==> config.mk <==
export PLATFORM = asap7
export DESIGN_NAME = setting_editor_multi_flat
export DESIGN_NICKNAME = d
export VERILOG_FILES = /design/src/rtl/setting_editor_multi_pkg.sv /design/src/rtl/setting_editor_multi_if.sv /design/src/rtl/setting_step_unit.sv /design/src/rtl/setting_editor_multi.sv /design/src/flat_wrapper.sv
export SDC_FILE = /design/constraint.sdc
export NUM_CORES = 1
export LEC_CHECK = 0
export ABC_AREA = 1
export BUFFER_PORTS_ARGS = -buffer_cell BUFx2_ASAP7_75t_R
export CORE_AREA = 1 1 13.6 7.6
export CORNER = BC
export CTS_CLUSTER_SIZE = 14
export DETAILED_ROUTE_END_ITERATION = 16
export DIE_AREA = 0 0 14.6 8.6
export MAX_ROUTING_LAYER = M5
export PLACE_DENSITY = 0.73
export SYNTH_ARGS = -nofsm -noshare
export SYNTH_HDL_FRONTEND = slang
export SYNTH_SLANG_ARGS = --single-unit
==> constraint.sdc <==
# times in ps, capacitances in fF
create_clock -name in_CLK -period 320 [get_ports in_CLK]
set_clock_uncertainty 5 [all_clocks]
set_input_delay 32 -clock in_CLK [delete_from_list [all_inputs] [get_ports in_CLK]]
set_output_delay 32 -clock in_CLK [all_outputs]
set_load 0.5 [all_outputs]
==> src/rtl/setting_editor_multi_pkg.sv <==
// Shared types for the multi-field operator setting editor: FSM states,
// button bundle, and the action priority used while editing.
package setting_editor_multi_pkg;

    localparam int unsigned F_BOTTLE = 0;
    localparam int unsigned F_PILL   = 1;

    typedef enum logic {
        S_IDLE = 1'b0,
        S_EDIT = 1'b1
    } state_t;

    // Listed in decreasing priority; A_ABORT is the edit-enable-low exit.
    typedef enum logic [2:0] {
        A_NONE      = 3'd0,
        A_CANCEL    = 3'd1,
        A_COMMIT    = 3'd2,
        A_FIELD_CLR = 3'd3,
        A_NEXT      = 3'd4,
        A_INC       = 3'd5,
        A_DEC       = 3'd6,
        A_ABORT     = 3'd7
    } action_t;

    typedef struct packed {
        logic edit_en;
        logic cancel;
        logic commit;
        logic field_clr;
        logic next;
        logic inc;
        logic dec;
    } btn_t;

    // Resolve one edit action per cycle from the detected rises.
    function automatic action_t pick_action(input btn_t rise, input logic edit_low);
        action_t act;
        act = A_NONE;
        if (rise.cancel) begin
            act = A_CANCEL;
        end else if (rise.commit) begin
            act = A_COMMIT;
        end else if (rise.field_clr) begin
            act = A_FIELD_CLR;
        end else if (rise.next) begin
            act = A_NEXT;
        end else if (rise.inc || rise.dec) begin
            // Both rising together cancel out but still consume the cycle.
            if (rise.inc && !rise.dec) begin
                act = A_INC;
            end else if (rise.dec && !rise.inc) begin
                act = A_DEC;
            end
        end else if (edit_low) begin
            act = A_ABORT;
        end
        return act;
    endfunction

endpackage

==> src/rtl/setting_editor_multi_if.sv <==
// Front-panel / run-controller bus of the setting editor.
interface setting_editor_multi_if #(
    parameter int unsigned N_FIELDS = 2,
    parameter int unsigned WIDTH    = 6
);
    localparam int unsigned SEL_W = (N_FIELDS > 1) ? $clog2(N_FIELDS) : 1;

    logic                        in_edit_en;
    logic                        in_next;
    logic                        in_inc;
    logic                        in_dec;
    logic                        in_step_big;
    logic                        in_field_clr;
    logic                        in_commit;
    logic                        in_cancel;
    logic [N_FIELDS-1:0]         out_flash;
    logic [SEL_W-1:0]            out_sel;
    logic                        out_editing;
    logic [N_FIELDS*WIDTH-1:0]   out_work_flat;
    logic [N_FIELDS*WIDTH-1:0]   out_target_flat;
    logic                        out_valid;
    logic                        out_commit_pulse;

    modport master (
        output in_edit_en, in_next, in_inc, in_dec, in_step_big,
               in_field_clr, in_commit, in_cancel,
        input  out_flash, out_sel, out_editing, out_work_flat,
               out_target_flat, out_valid, out_commit_pulse
    );

    modport slave (
        input  in_edit_en, in_next, in_inc, in_dec, in_step_big,
               in_field_clr, in_commit, in_cancel,
        output out_flash, out_sel, out_editing, out_work_flat,
               out_target_flat, out_valid, out_commit_pulse
    );

endinterface

==> src/rtl/setting_step_unit.sv <==
// Next value of one setting after an increment or decrement by step,
// either saturating at 0/MAX_VAL or wrapping modulo MAX_VAL+1.
module setting_step_unit #(
    parameter int unsigned WIDTH     = 6,
    parameter int unsigned MAX_VAL   = 63,
    parameter bit          WRAP_MODE = 1'b0
) (
    input  logic [WIDTH-1:0] v,
    input  logic [WIDTH-1:0] step,
    input  logic             inc,
    output logic [WIDTH-1:0] next_c
);
    localparam int unsigned EW = WIDTH + 1;
    localparam logic [EW-1:0] MAX_E = EW'(MAX_VAL);
    localparam logic [EW-1:0] MOD_E = EW'(MAX_VAL + 1);

    logic [EW-1:0] v_e;
    logic [EW-1:0] s_e;
    logic [EW-1:0] sum_e;

    // One extra bit keeps v+step and v+MOD-step from overflowing.
    always_comb begin
        v_e   = EW'(v);
        s_e   = EW'(step);
        sum_e = v_e + s_e;
        if (inc) begin
            if (sum_e > MAX_E) begin
                next_c = WRAP_MODE ? WIDTH'(sum_e - MOD_E) : WIDTH'(MAX_VAL);
            end else begin
                next_c = WIDTH'(sum_e);
            end
        end else begin
            if (v_e < s_e) begin
                next_c = WRAP_MODE ? WIDTH'(v_e + MOD_E - s_e) : '0;
            end else begin
                next_c = WIDTH'(v_e - s_e);
            end
        end
    end

endmodule

==> src/rtl/setting_editor_multi.sv <==
// Operator setting editor: N_FIELDS settings edited in a working copy and
// applied to the committed copy on commit; cancel or edit-enable drop discards.
module setting_editor_multi
    import setting_editor_multi_pkg::*;
#(
    parameter int unsigned N_FIELDS  = 2,
    parameter int unsigned WIDTH     = 6,
    parameter int unsigned MAX_VAL   = 63,
    parameter int unsigned STEP_BIG  = 5,
    parameter bit          WRAP_MODE = 1'b0
) (
    input logic                   in_CLK,
    input logic                   in_CLR,
    setting_editor_multi_if.slave bus
);
    localparam int unsigned SEL_W = (N_FIELDS > 1) ? $clog2(N_FIELDS) : 1;

    typedef logic [WIDTH-1:0] val_t;
    typedef logic [SEL_W-1:0] sel_t;

    state_t  state_q, state_d;
    sel_t    sel_q, sel_d;
    val_t    work_q   [N_FIELDS];
    val_t    work_d   [N_FIELDS];
    val_t    target_q [N_FIELDS];
    val_t    target_d [N_FIELDS];
    logic    pulse_q, pulse_d;
    logic    valid_q, valid_c;
    btn_t    btn_c, btn_q, btn_prev, rise_c;
    logic    step_big_q;
    action_t act_c;
    val_t    step_c, cur_c, stepped_c;
    logic    [N_FIELDS-1:0] flash_c;

    always_comb begin
        btn_c = '{edit_en:   bus.in_edit_en,
                  cancel:    bus.in_cancel,
                  commit:    bus.in_commit,
                  field_clr: bus.in_field_clr,
                  next:      bus.in_next,
                  inc:       bus.in_inc,
                  dec:       bus.in_dec};
    end

    // Button sampling and edge history.
    always_ff @(posedge in_CLK or negedge in_CLR) begin
        if (!in_CLR) begin
            btn_q      <= '0;
            btn_prev   <= '0;
            step_big_q <= 1'b0;
        end else begin
            btn_q      <= btn_c;
            btn_prev   <= btn_q;
            step_big_q <= bus.in_step_big;
        end
    end

    always_comb begin
        rise_c = btn_t'(btn_q & ~btn_prev);
        act_c  = pick_action(rise_c, ~btn_q.edit_en);
        step_c = step_big_q ? WIDTH'(STEP_BIG) : WIDTH'(1);
        cur_c  = work_q[sel_q];
    end

    setting_step_unit #(
        .WIDTH     (WIDTH),
        .MAX_VAL   (MAX_VAL),
        .WRAP_MODE (WRAP_MODE)
    ) u_step (
        .v      (cur_c),
        .step   (step_c),
        .inc    (act_c == A_INC),
        .next_c (stepped_c)
    );

    // Next-state and register-update logic.
    always_comb begin
        state_d  = state_q;
        sel_d    = sel_q;
        work_d   = work_q;
        target_d = target_q;
        pulse_d  = 1'b0;
        case (state_q)
            S_IDLE: begin
                if (rise_c.edit_en) begin
                    state_d = S_EDIT;
                    sel_d   = '0;
                    work_d  = target_q;
                end
            end
            default: begin
                case (act_c)
                    A_CANCEL, A_ABORT: begin
                        work_d  = target_q;
                        state_d = S_IDLE;
                    end
                    A_COMMIT: begin
                        target_d = work_q;
                        pulse_d  = 1'b1;
                        state_d  = S_IDLE;
                    end
                    A_FIELD_CLR: work_d[sel_q] = '0;
                    A_NEXT: sel_d = (sel_q == SEL_W'(N_FIELDS - 1)) ? '0 : sel_q + SEL_W'(1);
                    A_INC, A_DEC: work_d[sel_q] = stepped_c;
                    default: ;
                endcase
            end
        endcase
    end

    always_ff @(posedge in_CLK or negedge in_CLR) begin
        if (!in_CLR) begin
            state_q <= S_IDLE;
            sel_q   <= '0;
            pulse_q <= 1'b0;
            valid_q <= 1'b0;
            for (int k = 0; k < N_FIELDS; k++) begin
                work_q[k]   <= '0;
                target_q[k] <= '0;
            end
        end else begin
            state_q <= state_d;
            sel_q   <= sel_d;
            pulse_q <= pulse_d;
            valid_q <= valid_c;
            for (int k = 0; k < N_FIELDS; k++) begin
                work_q[k]   <= work_d[k];
                target_q[k] <= target_d[k];
            end
        end
    end

    // Settings are usable only when every committed field is non-zero.
    always_comb begin
        valid_c = 1'b1;
        for (int k = 0; k < N_FIELDS; k++) begin
            if (target_q[k] == '0) begin
                valid_c = 1'b0;
            end
        end
    end

    // Field k blinks on bit N_FIELDS-1-k so field 0 sits at the MSB.
    always_comb begin
        flash_c = '0;
        if (state_q == S_EDIT) begin
            for (int k = 0; k < N_FIELDS; k++) begin
                flash_c[N_FIELDS-1-k] = (sel_q == SEL_W'(k));
            end
        end
    end

    for (genvar g = 0; g < N_FIELDS; g++) begin : g_flat
        assign bus.out_work_flat[g*WIDTH +: WIDTH]   = work_q[g];
        assign bus.out_target_flat[g*WIDTH +: WIDTH] = target_q[g];
    end

    assign bus.out_flash        = flash_c;
    assign bus.out_sel          = sel_q;
    assign bus.out_editing      = (state_q == S_EDIT);
    assign bus.out_valid        = valid_q;
    assign bus.out_commit_pulse = pulse_q;

endmodule

==> src/flat_wrapper.sv <==
// flat-port wrapper written by rule: the top's interface ports become plain ports
module setting_editor_multi_flat import setting_editor_multi_pkg::*;
#(
    parameter int unsigned N_FIELDS  = 2,
    parameter int unsigned WIDTH     = 6,
    parameter int unsigned MAX_VAL   = 63,
    parameter int unsigned STEP_BIG  = 5,
    parameter bit          WRAP_MODE = 1'b0
)
  (in_CLK, in_CLR, bus_in_edit_en, bus_in_next, bus_in_inc, bus_in_dec, bus_in_step_big, bus_in_field_clr, bus_in_commit, bus_in_cancel, bus_out_flash, bus_out_sel, bus_out_editing, bus_out_work_flat, bus_out_target_flat, bus_out_valid, bus_out_commit_pulse);
  setting_editor_multi_if #(.N_FIELDS(N_FIELDS), .WIDTH(WIDTH)) bus_i ();
  input logic in_CLK;
  input logic in_CLR;
  input wire logic [$bits(bus_i.in_edit_en)-1:0] bus_in_edit_en;
  input wire logic [$bits(bus_i.in_next)-1:0] bus_in_next;
  input wire logic [$bits(bus_i.in_inc)-1:0] bus_in_inc;
  input wire logic [$bits(bus_i.in_dec)-1:0] bus_in_dec;
  input wire logic [$bits(bus_i.in_step_big)-1:0] bus_in_step_big;
  input wire logic [$bits(bus_i.in_field_clr)-1:0] bus_in_field_clr;
  input wire logic [$bits(bus_i.in_commit)-1:0] bus_in_commit;
  input wire logic [$bits(bus_i.in_cancel)-1:0] bus_in_cancel;
  output wire logic [$bits(bus_i.out_flash)-1:0] bus_out_flash;
  output wire logic [$bits(bus_i.out_sel)-1:0] bus_out_sel;
  output wire logic [$bits(bus_i.out_editing)-1:0] bus_out_editing;
  output wire logic [$bits(bus_i.out_work_flat)-1:0] bus_out_work_flat;
  output wire logic [$bits(bus_i.out_target_flat)-1:0] bus_out_target_flat;
  output wire logic [$bits(bus_i.out_valid)-1:0] bus_out_valid;
  output wire logic [$bits(bus_i.out_commit_pulse)-1:0] bus_out_commit_pulse;
  assign bus_i.in_edit_en = bus_in_edit_en;
  assign bus_i.in_next = bus_in_next;
  assign bus_i.in_inc = bus_in_inc;
  assign bus_i.in_dec = bus_in_dec;
  assign bus_i.in_step_big = bus_in_step_big;
  assign bus_i.in_field_clr = bus_in_field_clr;
  assign bus_i.in_commit = bus_in_commit;
  assign bus_i.in_cancel = bus_in_cancel;
  assign bus_out_flash = bus_i.out_flash;
  assign bus_out_sel = bus_i.out_sel;
  assign bus_out_editing = bus_i.out_editing;
  assign bus_out_work_flat = bus_i.out_work_flat;
  assign bus_out_target_flat = bus_i.out_target_flat;
  assign bus_out_valid = bus_i.out_valid;
  assign bus_out_commit_pulse = bus_i.out_commit_pulse;
  setting_editor_multi #(.N_FIELDS(N_FIELDS), .WIDTH(WIDTH), .MAX_VAL(MAX_VAL), .STEP_BIG(STEP_BIG), .WRAP_MODE(WRAP_MODE)) u_core (.in_CLK(in_CLK), .in_CLR(in_CLR), .bus(bus_i));
endmodule
==> results of run 1 <==
[final cells by class]
class / count / area [µm²] / share of cell area
inverters: 53 / 2.45 / 0.0507
tie cells: 43 / 1.88 / 0.0389
well taps: 48 / 1.40 / 0.0290
clock inverters: 2 / 0.190 / 0.00392
clock buffers: 6 / 0.685 / 0.0142
repair buffers: 62 / 4.62 / 0.0956
multi-input cells: 205 / 20.8 / 0.430
flip-flops and latches: 43 / 16.3 / 0.337
[registers in the layout, indices dropped and copies added, names as in the netlist]
name and cells:
u_core.btn_prev 7, u_core.btn_q 7, u_core.bus.out_commit_pulse 1, u_core.bus.out_editing 1, u_core.bus.out_sel 1, u_core.bus.out_target_flat 12, u_core.bus.out_valid 1, u_core.bus.out_work_flat 12
u_core.step_big_q 1
[stage by stage]
stage	utilization	hold WS (ps)	instance area [µm²]	cells
finish	0.595	2.85	48.3	462
detailed placement	0.570	28.1	46.3	438
CTS	0.595	1.85	48.3	462
global route	0.595	0.759	48.3	462
global placement	0.570	28.1	46.3	438
floorplan	-	10.1	42.2	353
[Yosys cell counts]
cell type	count
TIEHIx1	1
NAND3x1	3
DFFASRHQNx1	43
BUFx6f	1
AO21x1	21
AND3x1	16
NAND2x2	4
OAI22x1	1
BUFx2	8
OAI21x1	31
INVx2	7
NOR3x1	1
NOR2x1	41
NAND2x1	36
INVx3	1
INVx1	45
AOI21x1	26
AOI22x1	3
XOR2x2	2
AND2x2	13
AND4x1	3
OA21x2	2
FAx1	2
[kinds of logic after synthesis]
| logic type | count (synthesis) | share of synthesized area |
|---|---|---|
| flip-flops | 43 | 0.404 |
| other | 1 | 0.00108 |
| buffers and inverters | 62 | 0.0788 |
| AO/OA/AOI/OAI | 84 | 0.230 |
| XOR/XNOR | 2 | 0.00795 |
| AND/OR/NAND/NOR | 117 | 0.268 |
| adder cells (fa/ha/maj) | 2 | 0.0101 |
[repair_timing]
item / CTS / global route
hold buffers: 16 / 0
setup buffers: 0 / 0
hold endpoints to repair: 8 / 0
[routing by layer]
metal  global-route usage  wire [µm]  up-vias
M1                      -          -     1140
M3                  0.128        322      174
M6                      -          0        0
M7                      -          0        -
M4                 0.0271         88       34
M2                  0.229        360     1706
M5                 0.0246         28        0
[worst max-delay path: cells and delay by family, from the launching register on]
kind | cells | cell delay, ps
AOI/OAI and AO/OA | 4 | 56
buffers and inverters | 2 | 28
adders and majority gates | 1 | 19
and+or+nand+nor | 8 | 122
DFF | 1 | 63
[worst max path at each step]
| stage | end | start | slack (ps) |
|---|---|---|---|
| after floorplan | u_core.bus.out_work_flat[2]$_DFFE_PN0P_ | u_core.bus.out_sel$_DFFE_PN0P_ | 10 |
| after global placement | u_core.bus.out_work_flat[2]$_DFFE_PN0P_ | u_core.bus.out_sel$_DFFE_PN0P_ | 20 |
| after detailed placement | u_core.bus.out_work_flat[2]$_DFFE_PN0P_ | u_core.bus.out_sel$_DFFE_PN0P_ | 17 |
| after CTS | u_core.bus.out_work_flat[2]$_DFFE_PN0P_ | u_core.bus.out_sel$_DFFE_PN0P_ | 13 |
| after global routing | u_core.bus.out_work_flat[2]$_DFFE_PN0P_ | u_core.bus.out_sel$_DFFE_PN0P_ | 1 |
| final | u_core.bus.out_work_flat[2]$_DFFE_PN0P_ | u_core.bus.out_sel$_DFFE_PN0P_ | 12 |
[power breakdown]
part           switching (mW)  internal (mW)
clock network          0.0732         0.0562
registers              0.0485          0.213
logic                   0.288          0.201
total                   0.409          0.470
==> summary.md, run 1 <==
| Metric | Value |
|---|---|
| Status | `completed` |
| Synth top area cells | `DFFASRHQNx1 (40%), OAI21x1 (9.0%), NOR2x1 (8.9%)` |
| Gr usage total | `0.107` |
| Clk root buf | `BUFx4` |
| Final setup viols | `0` |
| CTS tree | `done` |
| Post-DR vias/cell | `6.61` |
| Iteration-0 DRC count of the detailed router | `36` |
| Die Ht | `8.60 µm` |
| Top-area cell type share of the netlist area | `0.404` |
| Clk slew on worst S/H paths | `21 ps` |
| Via count | `3054` |
| Hold_sp | `bus_in_cancel` |
| First-pass GRT wire length | `1320 µm` |
| DP Wirelength | `630 µm` |
| Reg2reg path depth | `15` |
| Ports | `40` |
| Setup slack, reg-to-reg | `12 ps` |
| Leakage power total | `23.3 nW` |
| Starting Density | `0.497` |
| Largest net degree at the start of global routing | `44` |
| Cell count of the worst hold path | `3` |
| Yosys warnings | `1` |
| Area grow syn2layout | `19.8%` |
| CP max stage delay | `63 ps` |
| Commonest non-fill, non-tap cell in the layout | `BUFx2` |
| Final count of pins violating max slew | `0` |
| Wirelength per Cell | `1.73 µm` |
| Fin crit share | `0.963` |
| Sequential fraction of the synthesis area | `0.404` |
| Longest Clk Path Bufs | `2` |
| Worst path cell trace | `NAND2x1 > OA21x2 > INVx1 > NOR2x1 > FAx1 > INVx1 > NAND3x1 > NOR2x1 > NAND2x1 > AND2x2 > NAND2x1 > OAI21x1 > NOR2x1 > OAI21x1 > AOI21x1` |
| Pre-Repair DR Iteration Count | `4` |
| CTS Buf Count | `5` |
| Crit path max fanout | `7` |
| Count of cell types in the netlist | `23` |
| Synthesized area per cell | `0.130 µm²` |
| Slew @ Worst Pin | `155 ps` |
| CP Data Arrival Time | `333 ps` |
| Fin nets | `425` |
| FF+latch count, synth | `43` |
| Dpl ws | `16.6 ps` |
| # clock sinks | `43` |
| Total power | `880 µW` |
| # port buffers | `39` |
| Post-synth top area cell | `DFFASRHQNx1` |
| WL final | `799 µm` |
| Clock Latency Late Sink | `44 ps` |
| Final ANT Viol Nets | `0` |
| Ant. Diodes | `0` |
| Maximum vdd drop | `4560 µV` |
| Core area | `81.2 µm²` |
| Fin. Hold Viols | `0` |
| RSZ-0062 raised after global routing | `no` |
| Syn Inst Count | `311` |
| Mapped Area | `40.3 µm²` |
| Hold Path Class | `in2reg` |
| Worst path slowest cell | `DFFASRHQNx1` |
| Fillers | `460` |
| Power per cell area | `18200 nW/µm²` |
| # rows | `24` |
| Worst setup path class | `reg2reg` |
| Share of cells above drive strength 1 | `0.239` |
| MaxCap Viol Count | `0` |
| Vias in the first global route | `2731` |
| Total Neg Setup Slack | `0 ps` |
| Reg-to-reg critical path endpoint | `u_core.bus.out_work_flat[2]$_DFFE_PN0P_` |
| Final setup margin | `11.9 ps` |
| Total gr overflow | `0` |
| Hold endpoint | `u_core.btn_q[5]$_DFF_PN0_` |
| Worst path required time | `345 ps` |
| Worst setup EP type | `flop` |
| DIE AREA | `126 µm²` |
| Die Wd | `14.6 µm` |
| Reg-to-reg startpoint | `u_core.bus.out_sel$_DFFE_PN0P_` |
| Drt drc | `0` |
| Min Tclk post-route | `308 ps` |
| Most frequent cells in the layout | `BUFx2 (55), INVx1 (45), DFFASRHQNx1 (43), TIEHIx1 (43), NOR2x1 (41)` |
| Highest Clock Rate | `3250 MHz` |
| Relative slew slack | `0.517` |
| Final GP Congestion | `0.589` |
| Worst Setup Start Kind | `flop` |
| H-tree depth | `2` |
| CTS resizes | `0` |
(Power assumes the default switching activity.)
==> run 2, diff against run 1 <==
--- a/config.mk
+++ b/config.mk
@@ -7,13 +7,15 @@
 export LEC_CHECK = 0
 export ABC_AREA = 1
 export BUFFER_PORTS_ARGS = -buffer_cell BUFx2_ASAP7_75t_R
-export CORE_AREA = 1 1 13.6 7.6
+export CORE_AREA = 1 1 14.8 8.2
 export CORNER = BC
 export CTS_CLUSTER_SIZE = 14
 export DETAILED_ROUTE_END_ITERATION = 16
-export DIE_AREA = 0 0 14.6 8.6
+export DIE_AREA = 0 0 15.8 9.2
 export MAX_ROUTING_LAYER = M5
-export PLACE_DENSITY = 0.73
+export PLACE_DENSITY = 0.72
 export SYNTH_ARGS = -nofsm -noshare
 export SYNTH_HDL_FRONTEND = slang
+export SYNTH_HIERARCHICAL = 1
+export SYNTH_MINIMUM_KEEP_SIZE = 0
 export SYNTH_SLANG_ARGS = --single-unit
==> run 2 against run 1 <==
Compared with the run above:
- die area up 16%
- sequential power increased by 6%
- wire length increased by 21%
- count of clock-buffer cells in the layout is 1 lower
- sequential share of layout area shrank 4.6 points
- critical path type unchanged
- core utilization down 1.6 points
- worst hold slack worse by 0.069 ps
- final cell count increased by 18%
- global-route usage increased by 0.12 points
- worst setup slack got worse by 0.57 ps
==> summary.md, run 2 <==
| Metric | Value |
|---|---|
| Leakage power total | `28.9 nW (+24%)` |
| Yosys warnings | `34 (+33)` |
| Die Ht | `9.20 µm (+7.0%)` |
| Pre-Repair DR Iteration Count | `4 (unchanged)` |
| Syn Inst Count | `382 (+23%)` |
| Worst Setup Start Kind | `flop` |
| Sequential fraction of the synthesis area | `0.336 (-0.0680)` |
| Crit path max fanout | `21 (+14)` |
| Status | `completed` |
| Fin nets | `502 (+18%)` |
| Total Neg Setup Slack | `0 ps (unchanged)` |
| Clk root buf | `BUFx4` |
| Count of cell types in the netlist | `29 (+26%)` |
| Fin. Hold Viols | `0 (unchanged)` |
| MaxCap Viol Count | `0 (unchanged)` |
| Starting Density | `0.502 (+0.00474)` |
| Area grow syn2layout | `15.6%` |
| Core area | `96.7 µm² (+19%)` |
| Worst path required time | `347 ps (+2 ps)` |
| Post-synth top area cell | `DFFASRHQNx1` |
| Final ANT Viol Nets | `0 (unchanged)` |
| H-tree depth | `2 (unchanged)` |
| CTS tree | `done` |
| DIE AREA | `145 µm² (+16%)` |
| Hold Path Class | `in2reg` |
| Synth top cells by count | `OAI21x1 (62), NAND2x1 (57), INVx1 (54)` |
| Top FF cell, synth | `DFFASRHQNx1` |
| Power per cell area | `20700 nW/µm² (+14%)` |
| Die Wd | `15.8 µm (+8.2%)` |
| Relative slew slack | `0.526 (+0.00854)` |
| Longest Clk Path Bufs | `2 (unchanged)` |
| Ant. Diodes | `0 (unchanged)` |
| Synthesized area per cell | `0.127 µm² (-2.1%)` |
| Worst setup EP type | `flop` |
| Iteration-0 DRC count of the detailed router | `71 (+97%)` |
| DP Wirelength | `785 µm (+25%)` |
| Gr usage total | `0.109 (+0.00123)` |
| Clock Latency Late Sink | `45 ps (about the same)` |
| CP Data Arrival Time | `335 ps (+2 ps)` |
| # rows | `26 (+8.3%)` |
| Synth top area cells | `DFFASRHQNx1 (34%), OAI21x1 (15%), NAND2x1 (10%)` |
| FF+latch count, synth | `43 (unchanged)` |
| # port buffers | `39 (unchanged)` |
| Largest net degree at the start of global routing | `44 (unchanged)` |
| Mapped Area | `48.5 µm² (+20%)` |
| Most frequent cells in the layout | `OAI21x1 (62), NAND2x1 (57), BUFx2 (55)` |
| Final setup viols | `0 (unchanged)` |
| First-pass GRT wire length | `1530 µm (+16%)` |
| CTS Buf Count | `5 (unchanged)` |
| Async SR Flop Fraction | `1.00 (unchanged)` |
| Final GP Congestion | `0.639 (+8.4%)` |
| Wirelength per Cell | `1.77 µm (+2.5%)` |
| Commonest non-fill, non-tap cell in the layout | `OAI21x1` |
| Clk slew on worst S/H paths | `22 ps (+2 ps)` |
| Share of cells above drive strength 1 | `0.263 (+0.0236)` |
| RSZ-0062 raised after global routing | `no` |
| Worst setup path class | `reg2reg` |
| Ports | `40 (unchanged)` |
| Post-DR vias/cell | `6.38 (-3.5%)` |
| Via count | `3464 (+13%)` |
| Total power | `1.16 mW (+32%)` |
| WL final | `963 µm (+21%)` |
| Min Tclk post-route | `309 ps (+0.567 ps)` |
| Top-area cell type share of the netlist area | `0.336 (-0.0680)` |
| # clock sinks | `43 (unchanged)` |
| Maximum vdd drop | `5420 µV (+19%)` |
| Count leader, synth | `OAI21x1` |
| Total gr overflow | `0 (unchanged)` |
| Slew @ Worst Pin | `152 ps (-2.73 ps)` |
| Final count of pins violating max slew | `0 (unchanged)` |
| Drt drc | `0 (unchanged)` |
| Fin crit share | `0.965 (+0.00177)` |
| Highest Clock Rate | `3240 MHz (-0.18%)` |
| Vias in the first global route | `3056 (+12%)` |
run 2: final cells by class:
cell class	instances	area [µm²]
Tap cell	52	1.52
Timing Repair Buffer	63	4.77
Tie cell	59	2.58
Sequential cell	43	16.3
Multi-Input combinational cell	252	26.9
Clock buffer	5	0.510
Fill cell	522	40.6
Inverter	66	3.15
Clock inverter	3	0.277
run 2: path summary, 6_finish.rpt:
path / cells past startpoint / from / slack [ps] / to
setup / recovery: 13 / u_core/bus.out_sel$_DFFE_PN0P_ / 11 / u_core/bus.out_work_flat[11]$_DFFE_PN0P_
hold / removal: 3 / bus_in_inc / 3 / u_core/btn_q[1]$_DFF_PN0_
setup reg to reg: 13 / u_core/bus.out_sel$_DFFE_PN0P_ / 11 / u_core/bus.out_work_flat[11]$_DFFE_PN0P_
hold reg to reg: 1 / u_core/btn_q[4]$_DFF_PN0_ / 32 / u_core/btn_prev[4]$_DFF_PN0_
max in group asynchronous: 1 / in_CLR / 269 / u_core/bus.out_work_flat[1]$_DFFE_PN0P_
min in group asynchronous: 1 / in_CLR / 3 / u_core/bus.out_commit_pulse$_DFF_PN0_
run 2: logic make-up (layout without fill, tap and decap cells):
logic type      count (synthesis)  count (layout)  synth area share
simple gates                  136             136             0.273
compound gates                 99              99             0.227
buf+inv                        85             137             0.106
flops                          43              43             0.336
xor+xnor                       12              12            0.0397
fa+ha+maj                       5               5            0.0165
other cells                     2              59           0.00180
run 2: per-stage QoR:
step | setup WS (ps) | instance area (µm²) | instances | hold WS [ps] | util
global route | 1.61 | 56.0 | 543 | 1.58 | 0.580
finish | 11.3 | 56.0 | 543 | 2.78 | 0.580
CTS | 13.9 | 56.0 | 543 | 2.02 | 0.580
global placement | 21.4 | 54.1 | 519 | 28.0 | 0.560
detailed placement | 15.4 | 54.1 | 519 | 28.1 | 0.560
floorplan | 4.38 | 51.0 | 439 | 10.1 | -
run 2: critical path: stages (launching register included):
cell	delay (ps)
DFFASRHQNx1	58
BUFx6f	25
NOR2x1	10
AO21x1	25
XOR2x2	40
NAND2x2	8
AOI21x1	11
AO21x1	32
OAI21x1	15
NAND2x2	12
NAND2x1	9
OAI21x1	17
NOR2x2	9
OAI21x1	10
run 2: power breakdown:
group	internal [mW]	total [mW]	switching [mW]
sequential	0.236	0.278	0.0421
combinational	0.304	0.761	0.456
clock	0.0447	0.124	0.0792
total	0.585	1.16	0.578
run 2: repair_timing:
item / in CTS / in global routing
setup buffers: 0 / 0
resized for setup: 0 / 0
endpoints found under the hold margin: 8 / 0
hold buffers: 16 / 0
run 2: per-layer routing:
layer  wire (µm)  GRT usage  vias up
M1             -          -     1328
M2           462      0.240     1898
M3           382      0.133      217
M4           102     0.0257       21
M5            16     0.0137        0
M6             0          -        0
M7             0          -        -
==> run 3, diff against run 2 <==
--- a/config.mk
+++ b/config.mk
@@ -7,13 +7,13 @@
 export LEC_CHECK = 0
 export ABC_AREA = 1
 export BUFFER_PORTS_ARGS = -buffer_cell BUFx2_ASAP7_75t_R
-export CORE_AREA = 1 1 14.8 8.2
+export CORE_AREA = 1 1 13.9 7.7
 export CORNER = BC
 export CTS_CLUSTER_SIZE = 14
 export DETAILED_ROUTE_END_ITERATION = 16
-export DIE_AREA = 0 0 15.8 9.2
+export DIE_AREA = 0 0 14.9 8.7
 export MAX_ROUTING_LAYER = M5
-export PLACE_DENSITY = 0.72
+export PLACE_DENSITY = 0.81
 export SYNTH_ARGS = -nofsm -noshare
 export SYNTH_HDL_FRONTEND = slang
 export SYNTH_HIERARCHICAL = 1
==> run 3 against run 2 <==
Compared with the run above:
- final cell count fell by 0.92%
- sequential share of layout area increased by 0.12 points
- wire length fell by 6.0%
- maximum frequency about the same
- highest routed layer unchanged
- via count is 0.58% lower
- combinational power is 0.5% lower
==> summary.md, run 3 (synthesis results as in run 2) <==
| Metric | Value |
|---|---|
| Power per cell area | `20500 nW/µm² (-1.0%)` |
| Fin nets | `502 (unchanged)` |
| WL final | `905 µm (-6.0%)` |
| Die Ht | `8.70 µm (-5.4%)` |
| Share of cells above drive strength 1 | `0.261 (-0.00150)` |
| Setup slack, reg-to-reg | `11 ps (about the same)` |
| Final setup viols | `0 (unchanged)` |
| # port buffers | `39 (unchanged)` |
| Gr usage total | `0.118 (+0.00977)` |
| CTS Buf Count | `5 (unchanged)` |
| Placed Area | `54.0 µm² (-0.22%)` |
| Min Tclk post-route | `309 ps (+0.194 ps)` |
| Finished Core Util | `0.670 (+0.0904)` |
| Total gr overflow | `0 (unchanged)` |
| Maximum vdd drop | `5090 µV (-6.2%)` |
| Clk slew on worst S/H paths | `20 ps (-2 ps)` |
| Area grow syn2layout | `15.1%` |
| Vias in the first global route | `3146 (+2.9%)` |
| Slew @ Worst Pin | `151 ps (-0.914 ps)` |
| Status | `completed` |
| CP Data Arrival Time | `333 ps (-2 ps)` |
| Starting Density | `0.582 (+0.0806)` |
| CTS tree | `done` |
| Core area | `83.3 µm² (-14%)` |
| Commonest non-fill, non-tap cell in the layout | `OAI21x1` |
| Final hold slack | `3.73 ps (+0.956 ps)` |
| Post-DR vias/cell | `6.40 (+0.35%)` |
| Dpl cells | `515 (-0.77%)` |
| Total power | `1.15 mW (-1.5%)` |
| Highest Clock Rate | `3240 MHz (about the same)` |
| Die Wd | `14.9 µm (-5.7%)` |
| Relative slew slack | `0.528 (+0.00286)` |
| # rows | `24 (-7.7%)` |
| Worst Setup Start Kind | `flop` |
| Wirelength per Cell | `1.68 µm (-5.1%)` |
| Cell count of the worst hold path | `3 (unchanged)` |
| DIE AREA | `130 µm² (-11%)` |
| Via count | `3444 (-0.58%)` |
| Drt drc | `0 (unchanged)` |
| DP Wirelength | `740 µm (-5.8%)` |
| Total Neg Setup Slack | `0 ps (unchanged)` |
| Most frequent cells in the layout | `OAI21x1 (62), NAND2x1 (57), BUFx2 (55)` |
| Iteration-0 DRC count of the detailed router | `83 (+17%)` |
| First-pass GRT wire length | `1530 µm (-0.46%)` |
| Largest net degree at the start of global routing | `44 (unchanged)` |
| Reg2reg path depth | `13 (unchanged)` |
| Final GP Congestion | `0.607 (-5.0%)` |
| # clock sinks | `43 (unchanged)` |
| Design Area, Final | `55.8 µm² (-0.42%)` |
| Fin. Hold Viols | `0 (unchanged)` |
| MaxCap Viol Count | `0 (unchanged)` |
| Worst setup EP type | `flop` |
| Dpl ws | `18.4 ps (+3.00 ps)` |
| Ant. Diodes | `0 (unchanged)` |
| Worst setup path class | `reg2reg` |
| Fin cells | `538 (-0.92%)` |
| Hold Path Class | `in2reg` |
| RSZ-0062 raised after global routing | `no` |
| CTS resizes | `0 (unchanged)` |
| M2 global-route usage | `0.233 (-0.00697)` |
| Crit path max fanout | `19 (-9.5%)` |
| Pre-Repair DR Iteration Count | `3 (-1)` |
| Grt M3 use | `0.158 (+0.0251)` |
| Final setup margin | `11.1 ps (-0.194 ps)` |
| Worst path required time | `344 ps (-2 ps)` |
| Clock Latency Late Sink | `43 ps (-2 ps)` |
| GR Util M4 | `0.0428 (+0.0171)` |
| Ports | `40 (unchanged)` |
| Leakage power total | `28.8 nW (-0.26%)` |
| Longest Clk Path Bufs | `2 (unchanged)` |
| Fin crit share | `0.965 (about the same)` |
| Most Crowded Layer GR | `M2` |
| Clk root buf | `BUFx4` |
| Final count of pins violating max slew | `0 (unchanged)` |
| H-tree depth | `2 (unchanged)` |
| Final ANT Viol Nets | `0 (unchanged)` |
run 3: final timing paths:
path | startpoint | to
min in group asynchronous | in_CLR | u_core/btn_q[3]$_DFF_PN0_
hold reg to reg | u_core/btn_q[3]$_DFF_PN0_ | u_core/btn_prev[3]$_DFF_PN0_
max in group asynchronous | in_CLR | u_core/bus.out_work_flat[2]$_DFFE_PN0P_
setup reg to reg | u_core/bus.out_sel$_DFFE_PN0P_ | u_core/bus.out_work_flat[6]$_DFFE_PN0P_
setup / recovery | u_core/bus.out_sel$_DFFE_PN0P_ | u_core/bus.out_work_flat[6]$_DFFE_PN0P_
hold / removal | bus_in_dec | u_core/btn_q[0]$_DFF_PN0_
run 3: layout make-up:
type / instances / area, µm²
fill: 487 / 27.5
clock buffer: 5 / 0.510
multi-input combinational: 252 / 26.9
tap: 48 / 1.40
sequential: 43 / 16.3
timing repair buffer: 63 / 4.77
inverter: 66 / 3.15
tie: 59 / 2.58
clock inverter: 2 / 0.160
run 3: what timing repair did:
action / CTS / global route
hold endpoints to repair: 8 / 0
setup buffers: 0 / 0
hold buffers: 16 / 0
run 3: worst max-delay path, stage by stage (launching register included):
cell and delay [ps]:
DFFASRHQNx1 61, BUFx6f 26, NOR2x1 10, AO21x1 24
XOR2x2 39, NAND2x2 8, AOI21x1 11, AO21x1 32
NAND2x1 12, AOI21x1 15, NAND2x1 9, OAI21x1 14
NOR2x1 11, OAI21x1 11
run 3: power breakdown:
part	total, mW	internal, mW	switching, mW	leakage [nW]
Combinational	0.757	0.303	0.454	23.5
Sequential	0.278	0.236	0.0415	4.82
Clock	0.111	0.0414	0.0697	0.495
run 3: per-layer routing:
layer,vias to the layer above,routed length [µm]
M4,23,127
M3,216,391
M2,1878,373
M1,1327,-
M6,0,0
M7,-,0
M5,0,13
